<file path="config.mk">
export PLATFORM = asap7
export DESIGN_NAME = ex_muldiv_unit
export DESIGN_NICKNAME = d
export VERILOG_FILES = /design/src/rtl/ex_muldiv_unit.sv
export SDC_FILE = /design/constraint.sdc
export NUM_CORES = 2
export LEC_CHECK = 0
export ABC_CLOCK_PERIOD_IN_PS = 1522
export BUFFER_PORTS_ARGS = -buffer_cell BUFx4_ASAP7_75t_R
export CAP_MARGIN = 20
export CELL_PAD_IN_SITES_DETAIL_PLACEMENT = 0
export CELL_PAD_IN_SITES_GLOBAL_PLACEMENT = 2
export CORE_ASPECT_RATIO = 1.5
export CORE_MARGIN = 1
export CORE_UTILIZATION = 41
export CORNER = TC
export DETAILED_ROUTE_END_ITERATION = 7
export PLACE_DENSITY = 0.89
export SLEW_MARGIN = 20
export SYNTH_ARGS = -nofsm -noshare
export SYNTH_HDL_FRONTEND = slang
export SYNTH_SLANG_ARGS = --single-unit
</file>
<file path="constraint.sdc">
# times in ps, capacitances in fF
create_clock -name CLK -period 1522 [get_ports CLK]
set_input_delay 304.4 -clock CLK [delete_from_list [all_inputs] [get_ports CLK]]
set_output_delay 304.4 -clock CLK [all_outputs]
set_load 1 [all_outputs]
</file>
<file path="src/rtl/ex_muldiv_unit.sv">
// ex_muldiv_unit: RV32M execute-stage multiply/divide unit.
// Multiplies finish two cycles after the request; divides and remainders run a
// 32-step radix-2 restoring loop, with single-cycle fast paths for divide-by-zero
// and signed overflow. Busy holds the upstream ID/EX register while occupied.
module ex_muldiv_unit #(
    parameter int XLEN = 32
) (
    input  logic            CLK,
    input  logic            Reset,
    input  logic            Start,
    input  logic            Flush,
    input  logic [2:0]      Func3,
    input  logic [XLEN-1:0] Operand_A,
    input  logic [XLEN-1:0] Operand_B,
    input  logic [4:0]      WriteAddress,
    output logic            Busy,
    output logic            Result_Valid,
    output logic [XLEN-1:0] Result,
    output logic [4:0]      Out_WriteAddress
);

    typedef enum logic [1:0] {
        ST_IDLE = 2'd0,
        ST_MUL  = 2'd1,
        ST_DIV  = 2'd2,
        ST_DONE = 2'd3
    } state_t;

    // Two's-complement negate when en is set.
    function automatic logic [XLEN-1:0] neg_if(input logic [XLEN-1:0] v, input logic en);
        if (en) begin
            neg_if = ~v + {{(XLEN-1){1'b0}}, 1'b1};
        end else begin
            neg_if = v;
        end
    endfunction

    // Magnitude of v when it is treated as signed (en=1), otherwise v itself.
    function automatic logic [XLEN-1:0] abs_if(input logic [XLEN-1:0] v, input logic en);
        abs_if = neg_if(v, en & v[XLEN-1]);
    endfunction

    state_t            state_r;
    state_t            next_state_s;

    // Captured request
    logic [1:0]        func_r;          // Func3[1:0]; bit 2 is implied by the state path
    logic [4:0]        rd_r;
    logic [XLEN-1:0]   op_a_r;
    logic [XLEN-1:0]   op_b_r;

    // Divider datapath
    logic [XLEN-1:0]   rem_r;
    logic [XLEN-1:0]   quo_r;           // dividend bits shift out as quotient bits shift in
    logic [XLEN-1:0]   dvs_r;
    logic [5:0]        cnt_r;
    logic              neg_quo_r;
    logic              neg_rem_r;

    // Combinational helpers
    logic              accept_s;
    logic              res_load_s;
    logic [XLEN-1:0]   res_next_s;
    logic [4:0]        wa_next_s;
    logic              sdiv_s;
    logic              div_zero_s;
    logic              div_ovf_s;
    logic              fast_s;
    logic [XLEN-1:0]   fast_res_s;
    logic [XLEN:0]     shift_s;
    logic [XLEN:0]     diff_s;
    logic [XLEN-1:0]   rem_step_s;
    logic [XLEN-1:0]   quo_step_s;
    logic [XLEN-1:0]   div_res_s;
    logic              a_sign_s;
    logic              b_sign_s;
    logic [2*XLEN-1:0] a_ext_s;
    logic [2*XLEN-1:0] b_ext_s;
    logic [2*XLEN-1:0] prod_s;
    logic [XLEN-1:0]   mul_res_s;

    // Request decode, fast-path detection, one divide step and the multiplier.
    always_comb begin
        sdiv_s     = Func3[2] & ~Func3[0];
        div_zero_s = (Operand_B == {XLEN{1'b0}});
        div_ovf_s  = sdiv_s
                   & (Operand_A == {1'b1, {(XLEN-1){1'b0}}})
                   & (Operand_B == {XLEN{1'b1}});
        fast_s     = div_zero_s | div_ovf_s;
        if (div_zero_s) begin
            fast_res_s = Func3[1] ? Operand_A : {XLEN{1'b1}};
        end else begin
            fast_res_s = Func3[1] ? {XLEN{1'b0}} : {1'b1, {(XLEN-1){1'b0}}};
        end

        // Restoring step: keep the trial difference only if it did not borrow.
        shift_s = {rem_r, quo_r[XLEN-1]};
        diff_s  = shift_s - {1'b0, dvs_r};
        if (diff_s[XLEN] == 1'b0) begin
            rem_step_s = diff_s[XLEN-1:0];
            quo_step_s = {quo_r[XLEN-2:0], 1'b1};
        end else begin
            rem_step_s = shift_s[XLEN-1:0];
            quo_step_s = {quo_r[XLEN-2:0], 1'b0};
        end
        if (func_r[1]) begin
            div_res_s = neg_if(rem_step_s, neg_rem_r);
        end else begin
            div_res_s = neg_if(quo_step_s, neg_quo_r);
        end

        // MULH: both signed; MULHSU: only A signed; MUL/MULHU: low half or unsigned.
        a_sign_s = op_a_r[XLEN-1] & (func_r == 2'b01 || func_r == 2'b10);
        b_sign_s = op_b_r[XLEN-1] & (func_r == 2'b01);
        a_ext_s  = {{XLEN{a_sign_s}}, op_a_r};
        b_ext_s  = {{XLEN{b_sign_s}}, op_b_r};
        prod_s   = a_ext_s * b_ext_s;
        if (func_r == 2'b00) begin
            mul_res_s = prod_s[XLEN-1:0];
        end else begin
            mul_res_s = prod_s[2*XLEN-1:XLEN];
        end
    end

    // Next-state logic, status outputs and result-load selection.
    always_comb begin
        next_state_s = state_r;
        accept_s     = 1'b0;
        res_load_s   = 1'b0;
        res_next_s   = {XLEN{1'b0}};
        wa_next_s    = rd_r;
        Busy         = (state_r != ST_IDLE);
        Result_Valid = 1'b0;
        case (state_r)
            ST_IDLE: begin
                accept_s = Start & ~Flush;
                if (accept_s) begin
                    if (!Func3[2]) begin
                        next_state_s = ST_MUL;
                    end else if (fast_s) begin
                        next_state_s = ST_DONE;
                        res_load_s   = 1'b1;
                        res_next_s   = fast_res_s;
                        wa_next_s    = WriteAddress;
                    end else begin
                        next_state_s = ST_DIV;
                    end
                end else begin
                    next_state_s = ST_IDLE;
                end
            end
            ST_MUL: begin
                if (Flush) begin
                    next_state_s = ST_IDLE;
                end else begin
                    next_state_s = ST_DONE;
                    res_load_s   = 1'b1;
                    res_next_s   = mul_res_s;
                end
            end
            ST_DIV: begin
                if (Flush) begin
                    next_state_s = ST_IDLE;
                end else if (cnt_r == 6'd1) begin
                    next_state_s = ST_DONE;
                    res_load_s   = 1'b1;
                    res_next_s   = div_res_s;
                end else begin
                    next_state_s = ST_DIV;
                end
            end
            ST_DONE: begin
                Result_Valid = ~Flush;
                next_state_s = ST_IDLE;
            end
            default: begin
                next_state_s = ST_IDLE;
            end
        endcase
    end

    // State register.
    always_ff @(posedge CLK) begin
        if (Reset) begin
            state_r <= ST_IDLE;
        end else begin
            state_r <= next_state_s;
        end
    end

    // Request capture, divider iteration and result/rd output registers.
    always_ff @(posedge CLK) begin
        if (Reset) begin
            func_r           <= 2'b00;
            rd_r             <= 5'd0;
            op_a_r           <= {XLEN{1'b0}};
            op_b_r           <= {XLEN{1'b0}};
            rem_r            <= {XLEN{1'b0}};
            quo_r            <= {XLEN{1'b0}};
            dvs_r            <= {XLEN{1'b0}};
            cnt_r            <= 6'd0;
            neg_quo_r        <= 1'b0;
            neg_rem_r        <= 1'b0;
            Result           <= {XLEN{1'b0}};
            Out_WriteAddress <= 5'd0;
        end else begin
            if (accept_s) begin
                func_r    <= Func3[1:0];
                rd_r      <= WriteAddress;
                op_a_r    <= Operand_A;
                op_b_r    <= Operand_B;
                rem_r     <= {XLEN{1'b0}};
                quo_r     <= abs_if(Operand_A, sdiv_s);
                dvs_r     <= abs_if(Operand_B, sdiv_s);
                cnt_r     <= 6'd32;
                neg_quo_r <= sdiv_s & (Operand_A[XLEN-1] ^ Operand_B[XLEN-1]);
                neg_rem_r <= sdiv_s & Operand_A[XLEN-1];
            end else if (state_r == ST_DIV && !Flush) begin
                rem_r <= rem_step_s;
                quo_r <= quo_step_s;
                cnt_r <= cnt_r - 6'd1;
            end
            if (res_load_s) begin
                Result           <= res_next_s;
                Out_WriteAddress <= wa_next_s;
            end
        end
    end

endmodule

</file>
==> impl_metrics.tcl <==
set metrics [dict create \
    wl_um 21600 \
    setup_tns_ps 0 \
    yosysWarnings 1 \
    drc 0 \
    drt-pass1-iter-count 4 \
    async_reset_ff_frac 0 \
    grt_use_m3 0.306 \
    tightest_slew_ps 233 \
    period_share 0.861 \
    place_congestion 0.640 \
    maxCapViolations 0 \
    end_kind "flop" \
    vias_per_cell 7.33 \
    arrival_ps 1367 \
    gr-usage-m2 0.250 \
    top_level_ports 115 \
    clk_latency_ps 77 \
    place_hpwl_um 17700 \
    fp-row-count 196 \
    holdWs_ps 73.3 \
    maxSlewViolCount 0 \
    synth.area.top_cells "FAx1, NOR2x1, INVx1" \
    htreeDepth 1 \
    ant_nets 0 \
    period_needed_ps 1310 \
    final_nets 8114 \
    cp_top_family "adder cells" \
    worstPathMaxFanout 33 \
    ir_worst_vdd_v 0.000971 \
    finClkSkew_ps 8.69 \
    avgSynthCellArea_um2 0.107 \
    cts_tree "done" \
    track_usage 0.125 \
    hold_viol 0 \
    nFillCells 9902 \
    leakage_nw 742 \
    root_buffer "BUFx16f" \
    synth_flop_cell "DFFHQNx1" \
    worst_path_most_repeated_cell "INVx1" \
    post_cts_resized 0 \
    synth_area_leader_cell "FAx1" \
    hp-class "flop to flop" \
    slew_headroom 0.273 \
    area_growth_pct 1.85 \
    dieArea_um2 2070 \
    num_vias 55100 \
    synthTopCellsByCount "INVx1, NOR2x1, FAx1" \
    grt_first_pass_wirelength_um 31700 \
    antenna_cells 0 \
    cts-buffers-inserted 14 \
    cp-start-kind "flop" \
    drt_iter0_drc 1422 \
    syn_area_um2 773 \
    globalRouteOverflowTotal 0 \
    rsz0062_at_grt "no" \
    crit_path_top_delay_cell "FAx1" \
    setup_viol 0 \
    die_x_um 37.4 \
    die_y_um 55.2 \
    grt_pass1_vias 53200 \
    busiest_layer "M3" \
    synth.net_count 8291 \
    synth_top_area_frac 0.268 \
    netlist_instances 7199 \
    clock.fmax_ghz 0.763 \
    start_util 0.413 \
    yosysMostFrequentCell "INVx1" \
    ctsHoldBuffers 0 \
    cts_buffer_depth 3 \
    synth_seq_area_share 0.0804 \
    power.density_nw_per_um2 1560 \
    post_route_cells_drive_above_1_share 0.266 \
    ys_seq_elements 213 \
    grtUsagem4 0.0111 \
    cts_setup_buffers 0 \
    clock-sinks 213 \
    path_clk_slew_ps 18 \
    worstSetupPathType "flop to flop" \
    slowest_delay_ps 105 \
    worstPathRequired_ps 1579 \
    wire_per_inst_um 2.87 \
    synth_cell_types 40 \
    status "completed" \
    grt_max_degree 91 \
    core_area_um2 1870 \
    p_total_mw 1.22 \
    crit_buf_inv 9 \
    port_buffers 114 \
]
[path summary, 6_finish.rpt]
kind / start / depth (start not counted) / slack (ps) / end
worst max-delay path: func_r[1]$_SDFFE_PP0P_ / 35 / 212 / Result[27]$_SDFFE_PP0P_
worst min-delay path: Result[6]$_SDFFE_PP0P_ / 1 / 73 / Result[6]$_SDFFE_PP0P_
worst max register to register: func_r[1]$_SDFFE_PP0P_ / 35 / 212 / Result[27]$_SDFFE_PP0P_
worst min register to register: Result[6]$_SDFFE_PP0P_ / 1 / 73 / Result[6]$_SDFFE_PP0P_
[placed cells by master (no fill, tap or decap), drive strengths merged, types with 10 or more instances in the layout]
cell    count
OA211     184
OA21      182
AND3       95
XOR2      211
XNOR2     384
MAJ       130
INV      1947
BUF       235
OR4        27
FA       1016
AO32       15
AO21      235
NAND2     236
AO22       12
AO33       21
AND2      164
AND5       10
AO221      38
DFFHQN    213
NOR2     1078
AND4       25
OR2       262
AOI21      57
OR3       125
OAI21      61
[kinds of logic after synthesis]
kind of cell,synth area share
flops,0.0804
compound gates,0.123
xor+xnor,0.124
buf+inv,0.149
fa+ha+maj,0.291
simple gates,0.234
[registers in the layout (all words and copies together), names as in the netlist]
register,cells
Out_WriteAddress,5
Result,32
cnt_r,6
dvs_r,31
func_r,2
neg_quo_r,1
neg_rem_r,1
op_a_r,32
op_b_r,32
quo_r,32
rd_r,5
rem_r,32
state_r,2
[final cells by class]
cell class,count,area (um^2),area share
inverter,1944,85.0,0.108
tap,491,14.3,0.0182
timing repair buffer,215,21.5,0.0273
sequential,213,63.0,0.0801
multi-input combinational,4634,596,0.757
clock buffer,20,6.75,0.00858
clock inverter,4,0.583,0.000741
[worst reg2reg max path: cells and delay by family (launching register included)]
kind                     cells  stage delay, ps
AO/OA/AOI/OAI                9             232
XOR/XNOR                     3             125
adder cells (fa/ha/maj)      7             364
buffers and inverters        9             257
flip-flops                   1              87
AND/OR/NAND/NOR              7             227
[power by group]
part / switching (mW) / internal [mW]
Clock: 0.0686 / 0.0999
Sequential: 0.0479 / 0.181
Combinational: 0.481 / 0.344
[layer usage]
| layer | vias up | routed length [um] |
|---|---|---|
| M1 | 18700 | - |
| M5 | 10 | 790 |
| M4 | 355 | 1540 |
| M6 | 6 | 4 |
| M2 | 33000 | 6680 |
| M3 | 3125 | 12500 |
| M7 | - | 38 |
[per-stage QoR]
stage               cell area (um^2)  cells  utilization  worst slack [ps]
global placement                 779   7494        0.416               234
floorplan                        773   7199            -               354
finish                           787   7521        0.420               212
global route                     787   7521        0.420               164
detailed placement               779   7494        0.416               226
CTS                              786   7518        0.420               220
(Power assumes the default switching activity.)
